`config.mk`:
```
export PLATFORM = ihp-sg13g2
export DESIGN_NAME = mem_lsu_flat
export DESIGN_NICKNAME = d
export VERILOG_FILES = /design/src/rtl/mem_lsu_if.sv /design/src/rtl/mem_lsu.sv /design/src/flat_wrapper.sv
export SDC_FILE = /design/constraint.sdc
export NUM_CORES = 1
export LEC_CHECK = 0
export ABC_AREA = 1
export BUFFER_PORTS_ARGS = -buffer_cell sg13g2_buf_2
export CORE_MARGIN = 22
export CORE_UTILIZATION = 35
export DETAILED_ROUTE_END_ITERATION = 16
export SYNTH_ARGS = -nofsm -noshare
export SYNTH_HDL_FRONTEND = slang
export SYNTH_SLANG_ARGS = --single-unit
```
`constraint.sdc`:
```
create_clock -name i_clk -period 4.3 [get_ports i_clk]
set_input_delay 0.215 -clock i_clk [delete_from_list [all_inputs] [get_ports i_clk]]
set_output_delay 0.215 -clock i_clk [all_outputs]
set_load 0.005 [all_outputs]
```
`src/rtl/mem_lsu_if.sv`:
```
`default_nettype none
// +----------------------------------------------------------------------------+
// | mem_lsu_if : upstream, data-memory and writeback bundle for mem_lsu         |
// | Rev 1.0                                                                     |
// +----------------------------------------------------------------------------+
interface mem_lsu_if #(
    parameter  int XLEN = 32,
    localparam int SB   = XLEN / 8
);
    // upstream issue side
    logic            i_vld;
    logic            o_rdy;
    logic [2:0]      i_opsel;
    logic            i_ld;
    logic            i_st;
    logic [XLEN-1:0] i_addr;
    logic [XLEN-1:0] i_wdata;
    logic [XLEN-1:0] i_res;
    logic [4:0]      i_rd_waddr;
    logic            i_rd_wen;
    logic [XLEN-1:0] i_pc;
    logic [31:0]     i_inst;

    // data memory port
    logic            o_dmem_req;
    logic            i_dmem_gnt;
    logic [XLEN-1:0] o_dmem_addr;
    logic            o_dmem_wen;
    logic [XLEN-1:0] o_dmem_wdata;
    logic [SB-1:0]   o_dmem_mask;
    logic            i_dmem_rvld;
    logic [XLEN-1:0] i_dmem_rdata;

    // downstream writeback side
    logic            o_vld;
    logic            i_rdy;
    logic [XLEN-1:0] o_wb_data;
    logic [4:0]      o_rd_waddr;
    logic            o_rd_wen;
    logic [XLEN-1:0] o_pc;
    logic [31:0]     o_inst;
    logic            o_misalign;

    modport slave (
        input  i_vld, i_opsel, i_ld, i_st, i_addr, i_wdata, i_res,
        input  i_rd_waddr, i_rd_wen, i_pc, i_inst,
        input  i_dmem_gnt, i_dmem_rvld, i_dmem_rdata, i_rdy,
        output o_rdy, o_dmem_req, o_dmem_addr, o_dmem_wen, o_dmem_wdata, o_dmem_mask,
        output o_vld, o_wb_data, o_rd_waddr, o_rd_wen, o_pc, o_inst, o_misalign
    );

    modport master (
        output i_vld, i_opsel, i_ld, i_st, i_addr, i_wdata, i_res,
        output i_rd_waddr, i_rd_wen, i_pc, i_inst,
        output i_dmem_gnt, i_dmem_rvld, i_dmem_rdata, i_rdy,
        input  o_rdy, o_dmem_req, o_dmem_addr, o_dmem_wen, o_dmem_wdata, o_dmem_mask,
        input  o_vld, o_wb_data, o_rd_waddr, o_rd_wen, o_pc, o_inst, o_misalign
    );
endinterface

`default_nettype wire

```
`src/rtl/mem_lsu.sv`:
```
`default_nettype none
// +----------------------------------------------------------------------------+
// | mem_lsu : single-outstanding load/store unit with aligned byte-lane dmem    |
// | Rev 1.0                                                                     |
// +----------------------------------------------------------------------------+
module mem_lsu #(
    parameter  int XLEN = 32,
    localparam int SB   = XLEN / 8
) (
    input  wire logic  i_clk,
    input  wire logic  i_rst,
    mem_lsu_if.slave   bus
);

    localparam int OFFW = $clog2(SB);
    localparam int SHW  = $clog2(XLEN) + 1;

    typedef enum logic [1:0] {
        IDLE = 2'd0,
        REQ  = 2'd1,
        WAIT = 2'd2
    } state_t;

    state_t            state_q, state_d;

    logic              req_q, req_d;
    logic [XLEN-1:0]   daddr_q, daddr_d;
    logic              dwen_q, dwen_d;
    logic [XLEN-1:0]   dwdata_q, dwdata_d;
    logic [SB-1:0]     dmask_q, dmask_d;

    logic              is_ld_q, is_ld_d;
    logic [1:0]        sz_q, sz_d;
    logic              uns_q, uns_d;
    logic [OFFW-1:0]   off_q, off_d;

    logic              vld_q, vld_d;
    logic [XLEN-1:0]   wb_q, wb_d;
    logic [4:0]        rd_waddr_q, rd_waddr_d;
    logic              rd_wen_q, rd_wen_d;
    logic [XLEN-1:0]   pc_q, pc_d;
    logic [31:0]       inst_q, inst_d;
    logic              mis_q, mis_d;

    logic              w_accept;
    logic              w_mem;
    logic              w_is_ld;
    logic [1:0]        w_sz;
    logic [OFFW-1:0]   w_off;
    logic [OFFW-1:0]   w_lowmask;
    logic              w_misalign;
    logic [SB-1:0]     w_mask;
    logic [XLEN-1:0]   w_wdata;
    logic [XLEN-1:0]   w_rd_shift;
    logic [SHW-1:0]    w_shamt;
    logic [XLEN-1:0]   w_shl;
    logic signed [XLEN-1:0] w_sext;
    logic [XLEN-1:0]   w_ext;

    assign bus.o_rdy = (state_q == IDLE) && !i_rst && (!vld_q || bus.i_rdy);
    assign w_accept  = bus.i_vld && bus.o_rdy;

    // Request decode: a doubleword on a 32-bit datapath collapses to a word.
    always_comb begin
        w_mem      = bus.i_ld || bus.i_st;
        w_is_ld    = bus.i_ld && !bus.i_st;
        w_sz       = (XLEN == 32 && bus.i_opsel[1:0] == 2'b11) ? 2'b10 : bus.i_opsel[1:0];
        w_off      = bus.i_addr[OFFW-1:0];
        w_lowmask  = OFFW'((1 << w_sz) - 1);
        w_misalign = |(w_off & w_lowmask);
        w_mask     = SB'(((1 << (1 << w_sz)) - 1) << w_off);
        w_wdata    = bus.i_wdata << {w_off, 3'b000};
    end

    // Load extraction: move the addressed bytes to the top, then shift back
    // down logically or arithmetically to zero- or sign-extend.
    always_comb begin
        w_rd_shift = bus.i_dmem_rdata >> {off_q, 3'b000};
        w_shamt    = SHW'(XLEN - (8 << sz_q));
        w_shl      = w_rd_shift << w_shamt;
        w_sext     = $signed(w_shl) >>> w_shamt;
        w_ext      = uns_q ? (w_shl >> w_shamt) : w_sext;
    end

    always_comb begin
        state_d    = state_q;
        req_d      = req_q;
        daddr_d    = daddr_q;
        dwen_d     = dwen_q;
        dwdata_d   = dwdata_q;
        dmask_d    = dmask_q;
        is_ld_d    = is_ld_q;
        sz_d       = sz_q;
        uns_d      = uns_q;
        off_d      = off_q;
        vld_d      = vld_q;
        wb_d       = wb_q;
        rd_waddr_d = rd_waddr_q;
        rd_wen_d   = rd_wen_q;
        pc_d       = pc_q;
        inst_d     = inst_q;
        mis_d      = mis_q;

        case (state_q)
            IDLE: begin
                if (vld_q && bus.i_rdy) begin
                    vld_d = 1'b0;
                end
                if (w_accept) begin
                    rd_waddr_d = bus.i_rd_waddr;
                    pc_d       = bus.i_pc;
                    inst_d     = bus.i_inst;
                    mis_d      = 1'b0;
                    wb_d       = '0;
                    if (!w_mem) begin
                        vld_d    = 1'b1;
                        wb_d     = bus.i_res;
                        rd_wen_d = bus.i_rd_wen;
                    end else if (w_misalign) begin
                        vld_d    = 1'b1;
                        mis_d    = 1'b1;
                        rd_wen_d = 1'b0;
                    end else begin
                        // Sideband parks in the (now empty) output register
                        // until the access completes.
                        vld_d    = 1'b0;
                        rd_wen_d = bus.i_rd_wen && w_is_ld;
                        state_d  = REQ;
                        req_d    = 1'b1;
                        daddr_d  = {bus.i_addr[XLEN-1:OFFW], {OFFW{1'b0}}};
                        dwen_d   = !w_is_ld;
                        dwdata_d = w_wdata;
                        dmask_d  = w_mask;
                        is_ld_d  = w_is_ld;
                        sz_d     = w_sz;
                        uns_d    = bus.i_opsel[2];
                        off_d    = w_off;
                    end
                end
            end

            REQ: begin
                if (bus.i_dmem_gnt) begin
                    req_d = 1'b0;
                    if (is_ld_q) begin
                        state_d = WAIT;
                    end else begin
                        state_d = IDLE;
                        vld_d   = 1'b1;
                    end
                end
            end

            WAIT: begin
                if (bus.i_dmem_rvld) begin
                    wb_d    = w_ext;
                    vld_d   = 1'b1;
                    state_d = IDLE;
                end
            end

            default: begin
                state_d = IDLE;
                req_d   = 1'b0;
            end
        endcase
    end

    always_ff @(posedge i_clk or posedge i_rst) begin
        if (i_rst) begin
            state_q    <= IDLE;
            req_q      <= 1'b0;
            daddr_q    <= '0;
            dwen_q     <= 1'b0;
            dwdata_q   <= '0;
            dmask_q    <= '0;
            is_ld_q    <= 1'b0;
            sz_q       <= 2'b00;
            uns_q      <= 1'b0;
            off_q      <= '0;
            vld_q      <= 1'b0;
            wb_q       <= '0;
            rd_waddr_q <= 5'd0;
            rd_wen_q   <= 1'b0;
            pc_q       <= '0;
            inst_q     <= 32'd0;
            mis_q      <= 1'b0;
        end else begin
            state_q    <= state_d;
            req_q      <= req_d;
            daddr_q    <= daddr_d;
            dwen_q     <= dwen_d;
            dwdata_q   <= dwdata_d;
            dmask_q    <= dmask_d;
            is_ld_q    <= is_ld_d;
            sz_q       <= sz_d;
            uns_q      <= uns_d;
            off_q      <= off_d;
            vld_q      <= vld_d;
            wb_q       <= wb_d;
            rd_waddr_q <= rd_waddr_d;
            rd_wen_q   <= rd_wen_d;
            pc_q       <= pc_d;
            inst_q     <= inst_d;
            mis_q      <= mis_d;
        end
    end

    assign bus.o_dmem_req   = req_q;
    assign bus.o_dmem_addr  = daddr_q;
    assign bus.o_dmem_wen   = dwen_q;
    assign bus.o_dmem_wdata = dwdata_q;
    assign bus.o_dmem_mask  = dmask_q;

    assign bus.o_vld      = vld_q;
    assign bus.o_wb_data  = wb_q;
    assign bus.o_rd_waddr = rd_waddr_q;
    assign bus.o_rd_wen   = rd_wen_q;
    assign bus.o_pc       = pc_q;
    assign bus.o_inst     = inst_q;
    assign bus.o_misalign = mis_q;

endmodule

`default_nettype wire

```
`src/flat_wrapper.sv`:
```
// flat-port wrapper written by rule: the top's interface ports become plain ports
module mem_lsu_flat 
#(
    parameter  int XLEN = 32,
    localparam int SB   = XLEN / 8
)
  (i_clk, i_rst, bus_i_vld, bus_i_opsel, bus_i_ld, bus_i_st, bus_i_addr, bus_i_wdata, bus_i_res, bus_i_rd_waddr, bus_i_rd_wen, bus_i_pc, bus_i_inst, bus_i_dmem_gnt, bus_i_dmem_rvld, bus_i_dmem_rdata, bus_i_rdy, bus_o_rdy, bus_o_dmem_req, bus_o_dmem_addr, bus_o_dmem_wen, bus_o_dmem_wdata, bus_o_dmem_mask, bus_o_vld, bus_o_wb_data, bus_o_rd_waddr, bus_o_rd_wen, bus_o_pc, bus_o_inst, bus_o_misalign);
  mem_lsu_if #(.XLEN(XLEN)) bus_i ();
  input  wire logic i_clk;
  input  wire logic i_rst;
  input wire logic [$bits(bus_i.i_vld)-1:0] bus_i_vld;
  input wire logic [$bits(bus_i.i_opsel)-1:0] bus_i_opsel;
  input wire logic [$bits(bus_i.i_ld)-1:0] bus_i_ld;
  input wire logic [$bits(bus_i.i_st)-1:0] bus_i_st;
  input wire logic [$bits(bus_i.i_addr)-1:0] bus_i_addr;
  input wire logic [$bits(bus_i.i_wdata)-1:0] bus_i_wdata;
  input wire logic [$bits(bus_i.i_res)-1:0] bus_i_res;
  input wire logic [$bits(bus_i.i_rd_waddr)-1:0] bus_i_rd_waddr;
  input wire logic [$bits(bus_i.i_rd_wen)-1:0] bus_i_rd_wen;
  input wire logic [$bits(bus_i.i_pc)-1:0] bus_i_pc;
  input wire logic [$bits(bus_i.i_inst)-1:0] bus_i_inst;
  input wire logic [$bits(bus_i.i_dmem_gnt)-1:0] bus_i_dmem_gnt;
  input wire logic [$bits(bus_i.i_dmem_rvld)-1:0] bus_i_dmem_rvld;
  input wire logic [$bits(bus_i.i_dmem_rdata)-1:0] bus_i_dmem_rdata;
  input wire logic [$bits(bus_i.i_rdy)-1:0] bus_i_rdy;
  output wire logic [$bits(bus_i.o_rdy)-1:0] bus_o_rdy;
  output wire logic [$bits(bus_i.o_dmem_req)-1:0] bus_o_dmem_req;
  output wire logic [$bits(bus_i.o_dmem_addr)-1:0] bus_o_dmem_addr;
  output wire logic [$bits(bus_i.o_dmem_wen)-1:0] bus_o_dmem_wen;
  output wire logic [$bits(bus_i.o_dmem_wdata)-1:0] bus_o_dmem_wdata;
  output wire logic [$bits(bus_i.o_dmem_mask)-1:0] bus_o_dmem_mask;
  output wire logic [$bits(bus_i.o_vld)-1:0] bus_o_vld;
  output wire logic [$bits(bus_i.o_wb_data)-1:0] bus_o_wb_data;
  output wire logic [$bits(bus_i.o_rd_waddr)-1:0] bus_o_rd_waddr;
  output wire logic [$bits(bus_i.o_rd_wen)-1:0] bus_o_rd_wen;
  output wire logic [$bits(bus_i.o_pc)-1:0] bus_o_pc;
  output wire logic [$bits(bus_i.o_inst)-1:0] bus_o_inst;
  output wire logic [$bits(bus_i.o_misalign)-1:0] bus_o_misalign;
  assign bus_i.i_vld = bus_i_vld;
  assign bus_i.i_opsel = bus_i_opsel;
  assign bus_i.i_ld = bus_i_ld;
  assign bus_i.i_st = bus_i_st;
  assign bus_i.i_addr = bus_i_addr;
  assign bus_i.i_wdata = bus_i_wdata;
  assign bus_i.i_res = bus_i_res;
  assign bus_i.i_rd_waddr = bus_i_rd_waddr;
  assign bus_i.i_rd_wen = bus_i_rd_wen;
  assign bus_i.i_pc = bus_i_pc;
  assign bus_i.i_inst = bus_i_inst;
  assign bus_i.i_dmem_gnt = bus_i_dmem_gnt;
  assign bus_i.i_dmem_rvld = bus_i_dmem_rvld;
  assign bus_i.i_dmem_rdata = bus_i_dmem_rdata;
  assign bus_i.i_rdy = bus_i_rdy;
  assign bus_o_rdy = bus_i.o_rdy;
  assign bus_o_dmem_req = bus_i.o_dmem_req;
  assign bus_o_dmem_addr = bus_i.o_dmem_addr;
  assign bus_o_dmem_wen = bus_i.o_dmem_wen;
  assign bus_o_dmem_wdata = bus_i.o_dmem_wdata;
  assign bus_o_dmem_mask = bus_i.o_dmem_mask;
  assign bus_o_vld = bus_i.o_vld;
  assign bus_o_wb_data = bus_i.o_wb_data;
  assign bus_o_rd_waddr = bus_i.o_rd_waddr;
  assign bus_o_rd_wen = bus_i.o_rd_wen;
  assign bus_o_pc = bus_i.o_pc;
  assign bus_o_inst = bus_i.o_inst;
  assign bus_o_misalign = bus_i.o_misalign;
  mem_lsu #(.XLEN(XLEN)) u_core (.i_clk(i_clk), .i_rst(i_rst), .bus(bus_i));
endmodule
```
==> results of run 1 <==
## worst paths after layout
kind                                           from                         end  slack, ns  cells past startpoint
setup / recovery                  u_core.state_q[0]       u_core.bus.o_inst[21]       2.36                     10
hold / removal                       bus_i_wdata[4]  u_core.bus.o_dmem_wdata[4]       0.03                      3
setup reg to reg                  u_core.state_q[0]       u_core.bus.o_inst[21]       2.36                     10
hold reg to reg            u_core.bus.o_wb_data[26]    u_core.bus.o_wb_data[26]       0.28                      2
max in group asynchronous                     i_rst  u_core.bus.o_dmem_wdata[0]       2.90                      7
min in group asynchronous                     i_rst         u_core.bus.o_rd_wen       0.21                      2
## logic make-up after synthesis
kind of cell           count (synthesis)
flip-flops                           180
AO/OA/AOI/OAI                        220
other                                  1
buffers and inverters                127
AND/OR/NAND/NOR                      209
multiplexers                         107
## area by class of cell
| class | instances | area [um^2] | area share (%) |
|---|---|---|---|
| Timing Repair Buffer | 488 | 4287 | 20.59 |
| Tie cell | 2 | 14.52 | 0.06969 |
| Multi-Input combinational cell | 536 | 5714 | 27.43 |
| Sequential cell | 180 | 8818 | 42.34 |
| Clock inverter | 12 | 65.32 | 0.3136 |
| Inverter | 73 | 424.6 | 2.039 |
| Clock buffer | 49 | 1504 | 7.222 |
## stage by stage
stage	cell area [um^2]	total power, mW
2_1_floorplan	15650	4.310
3_3_place_gp	19160	5.148
3_5_place_dp	19160	5.168
4_1_cts	20730	6.856
5_1_grt	20830	7.130
6_report	20830	6.811
## flip-flops by register name, summed over array words and instances (netlist names), 2 cells and up
name and cells:
u_core.bus.o_wb_data 32, u_core.bus.o_dmem_addr 30, u_core.sz_q 2, u_core.bus.o_dmem_mask 4, u_core.bus.o_rd_waddr 5, u_core.bus.o_dmem_wdata 32
u_core.state_q 2, u_core.off_q 2, u_core.bus.o_pc 32, u_core.bus.o_inst 32
## placed cells by master, fill, tap and decap left out, types with 13 or more instances in the layout
cell type,instances
buf_2,381
nand2_1,119
inv_1,78
buf_1,101
dfrbpq_1,180
mux2_1,107
buf_8,33
nor2_1,26
a21o_1,17
a21oi_1,89
buf_16,16
nand3_1,13
o21ai_1,101
nand2b_1,31
## worst min-delay path, stage by stage
cell     delay [ns]
buf_2          0.07
nand2_1        0.04
o21ai_1        0.04
## per-layer routing
metal   up-vias  share of wire (%)  GRT usage (%)
Metal1     3964                  -              -
Metal2     3430                 47          18.14
Metal3       50                 52          15.97
Metal4        0               0.84              0
Metal5        -                  0              0
## repair_timing
action / 4_1_cts / 5_1_grt
hold buffers: 0 / 6
hold endpoints to repair: 0 / 6
setup endpoints to repair: 0 / 0
## where the power goes
group	switching [mW]	internal, mW	total [mW]
Sequential	0.265	3.24	3.51
Combinational	0.793	0.841	1.63
Clock	0.558	1.11	1.67
Total	1.62	5.19	6.81
==> results.toml, run 1 <==
[run_status]
status = "finished with violations"
violations = "fanout limit"

[critical_path]
critPathLaunchType = "register"
crit_family = "buffers and inverters"
worstPathCellList = "nor2_2 > nand2_2 > a21oi_2 > nand2_2 > buf_1 > buf_1 > buf_1 > buf_1 > buf_1 > mux2_1"
critPathBufInv = 5
slowest_stage = "buf_1"
path_common_cell = "buf_1"
end_kind = "register"
critPathRequiredTime_ns = 4.55
worst-endpoint-arrival_ns = 2.19
worstSetupPathType = "register to register"
worstPathMaxFanout = 8
critPathMaxStageDelay_ns = 0.26

[clock_network]
path_clk_slew_ns = 0.03
root_buffer = "buf_8"
clk_latency_ns = 0.37
post_cts_resized = 0
cts_max_level = 5
clkSinkCount = 180
cts_setup_buffers = 0
cts_tree = "done"
clk_path_buf_depth = 3
numCtsBuffers = 49

[floorplanning]
pin_count = 384
tapCellCount = 0
core-area_mm2 = 0.04391
rows = 55
die_width_um = 255.4
die_h_um = 255.4
die_area_mm2 = 0.06524
start_util_pct = 35.63

[synth]
yosysSeqAreaShare_pct = 56.37
synth_area_leader_cell = "dfrbpq_1"
synthSimpleGateAreaFrac_pct = 10.65
synthTopCellsByArea = "dfrbpq_1, mux2_1, o21ai_1"
synth.most_common_cell = "dfrbpq_1"
yosysUniqueCellTypes = 30
avgSynthCellArea_um2 = 18.54
synth_cells = 844
ys_ff_latch = 180
synth_top_area_share_pct = 56.37
ys_warn_count = 1
synth_compound_area_share_pct = 13.46
synth_comb_area_leader = "compound AO/OA/AOI/OAI gates"
synthesis.area_mm2 = 0.01564
synth_flop_cell = "dfrbpq_1"
synth-xor-area-share_pct = 0
synthTopCellsByCount = "dfrbpq_1, nand2_1, mux2_1"
muxShareOfSynthArea_pct = 12.41

[global_routing]
grt_pass1_vias = 8247
grt_max_degree = 17
grt_pass1_wl_mm = 61.62
grtUsageTotal_pct = 8.492
grt_overflow_total = 0
antenna_found_initial = 0

[power]
peakVddDrop_mv = 5.991
p_leak_nw = 1583
p_per_area_mw_per_mm2 = 327.0

[drt]
wl_metal3_mm = 22.88
avgViaCountPerCell = 5.555
routedWlPerCell_um = 32.66
route.metal4.wl_um = 368
drtPass1Iterations = 4
via_count = 7444
drc = 0
drt-metal2-wl_mm = 20.52
ant_nets = 0
drt_first_iter_violations = 207
wl_mm = 43.77

[finish]
area_delta_synth_final_pct = 33.14
antenna_cells = 0
instances_no_fill = 1340
post-route-util_pct = 47.43
drive_gt1_share_pct = 33.96
num-nets-final = 1539
fillCellCount = 2599

[timing]
drv_fanout = 1
fin_skew_ns = 0.007838
rsz0062_at_grt = "false"
tightestPinTransition_ns = 0.5138
hold_violations = 0
drv_slew = 0
worst_slack_ns = 2.355
tns_ns = 0
worst_hold_slack_ns = 0.03411
relSlewSlack_pct = 79.51
period_minus_slack_ns = 1.945
setup_viol = 0
finalCritPeriodShare_pct = 45.23
max_freq_ghz = 0.5142

[worst_hold_path]
hp-class = "primary input to register"

[place]
hpwl_mm = 36.76
dp_slack_ns = 2.217
place_inst = 1273
portBuffers = 381
gp_congestion = 0.6376

[flow_run]
cap_violations = 0
Note: power is estimated with default switching activity, not from simulation.
==> inputs of run 2 (changes only) <==
clock period = 1.7 ns   (was 4.3 ns; I/O delays follow)
==> run 2 against run 1 <==
The run still ends with fanout limit unresolved. Hold slack lost 0.020 ns. Non-clock buffer count grew 144. Register-to-register slack lost 2.2 ns. Critical endpoint is now u_core.sz_q[0]. Largest cell class unchanged. Largest power group unchanged. Highest routed layer unchanged.
==> results.toml, run 2 (same netlist as run 1, synthesis figures left out) <==
[run_status]
status = "finished with violations"
violations = "fanout limit"

[drt]
drt-metal2-wl_mm = 23.99
drt_first_iter_violations = 400
drc = 0
wl_mm = 48.43
highest_layer = "Metal4"
route.metal4.wl_mm = 1.094
drtPass1Iterations = 4
wl_metal3_mm = 23.35
via_count = 8118
ant_nets = 0
avgViaCountPerCell = 5.470
routedWlPerCell_um = 32.64

[floorplanning]
die_width_um = 255.4
die_area_mm2 = 0.06524
die_h_um = 255.4
rows = 55
tapCellCount = 0
start_util_pct = 35.63
pin_count = 384
core-area_mm2 = 0.04391

[finish]
drive_gt1_share_pct = 31.54
final_cell_mix = "buf_2, dfrbpq_1, dlygate4sd3_1"
area_delta_synth_final_pct = 48.52
num-nets-final = 1683
antenna_cells = 0
final_common_cell = "buf_2"

[critical_path]
end_kind = "register"
slowest_stage = "dlygate4sd3_1"
worstPathCellList = "nor2_2 > nand2_2 > a21oi_2 > nand2_2 > inv_2 > nand2_2 > buf_2 > nor2_1 > nand2_1 > dlygate4sd3_1 > o21ai_1"
critPathMaxStageDelay_ns = 0.38
worst-endpoint-arrival_ns = 1.80
critPathLaunchType = "register"
r2r_start = "u_core.state_q[0]"
critPathBufInv = 3
critPathRequiredTime_ns = 1.94
path_common_cell = "nand2_2"
worstSetupPathType = "register to register"
crit_family = "buffers and inverters"
worstPathMaxFanout = 7
startpoint = "u_core.state_q[0]"

[clock_network]
clkSinkCount = 180
cts_tree = "done"
cts_max_level = 5
root_buffer = "buf_8"
clk_latency_ns = 0.37
path_clk_slew_ns = 0.03
clk_path_buf_depth = 3
cts_setup_buffers = 0
numCtsBuffers = 49

[power]
peakVddDrop_mv = 10.29
p_leak_nw = 1506
p_per_area_mw_per_mm2 = 754.8
finalPower_mw = 17.54

[global_routing]
antenna_found_initial = 0
grt_pass1_wl_mm = 69.31
grtUsageTotal_pct = 9.543
grt_max_degree = 17
grt_overflow_total = 0
grt_pass1_vias = 8838

[timing]
rsz0062_at_grt = "false"
max_freq_ghz = 0.6386
tns_ns = 0
relSlewSlack_pct = 81.01
tightestPinTransition_ns = 0.4762
fin_skew_ns = 0.003812
finalCritPeriodShare_pct = 92.11
hold_violations = 0
drv_slew = 0
period_minus_slack_ns = 1.566
setup_viol = 0
drv_fanout = 1

[place]
hpwl_mm = 37.27
portBuffers = 381
gp_congestion = 0.6340

[worst_hold_path]
hp-class = "primary input to register"
hp-start = "bus_i_res[30]"

[flow_run]
cap_violations = 0
-- run 2: cell types whose count changed in the layout (fill, tap and decap cells not counted), sizes merged --
cell / change
buf: +2
dlygate4sd3: +142
-- run 2: power by group --
group	switching [mW]	total, mW	internal (mW)
combinational	2.10	4.45	2.35
sequential	0.677	8.88	8.20
clock	1.40	4.21	2.81
-- run 2: per-layer routing --
metal	vias up	track usage, %
Metal5	-	0
Metal4	0	0.4280
Metal3	131	16.45
Metal2	3751	21.87
Metal1	4236	-
-- run 2: path summary, 6_finish.rpt --
path,cells after the start,slack (ns),endpoint
worst min-delay path,4,0.01,u_core.bus.o_wb_data[30]
max in group asynchronous,7,0.33,u_core.off_q[0]
worst max register to register,11,0.13,u_core.sz_q[0]
worst min register to register,2,0.29,u_core.bus.o_dmem_wdata[15]
worst max-delay path,11,0.13,u_core.sz_q[0]
min in group asynchronous,3,0.35,u_core.bus.o_dmem_addr[12]
-- run 2: cell type report --
cell class | count | area, um^2
tie cells | 2 | 14.52
multi-input cells | 536 | 5714
clock inverters | 12 | 65.32
inverters | 73 | 430.0
flip-flops and latches | 180 | 8818
repair buffers | 632 | 6688
clock buffers | 49 | 1504
fillers | 2341 | 20680
-- run 2: metrics by stage --
stage / cells / hold slack, ns / utilization (%) / cell area (um^2) / setup slack, ns
6_report: 1484 / 0.01395 / 52.91 / 23230 / 0.1342
4_1_cts: 1484 / 0.0009924 / 52.91 / 23230 / 0.09862
2_1_floorplan: 845 / 0.1844 / - / 15660 / 0.06068
3_3_place_gp: 1275 / 0.2771 / 43.83 / 19250 / 0.2558
3_5_place_dp: 1275 / 0.2779 / 43.83 / 19250 / 0.2272
5_1_grt: 1484 / 0.006505 / 52.91 / 23230 / 0.01227
-- run 2: repair_timing --
action                                 4_1_cts  5_1_grt
gates resized for setup                      0        1
setup endpoints to repair                    0        1
hold buffers                               148        0
endpoints found under the hold margin      146        0
-- run 2: tightest hold or removal path: cells and delay by family --
family                 cells  cell delay, ns
AO/OA/AOI/OAI              2            0.13
buffers and inverters      1            0.06
AND/OR/NAND/NOR            1            0.07
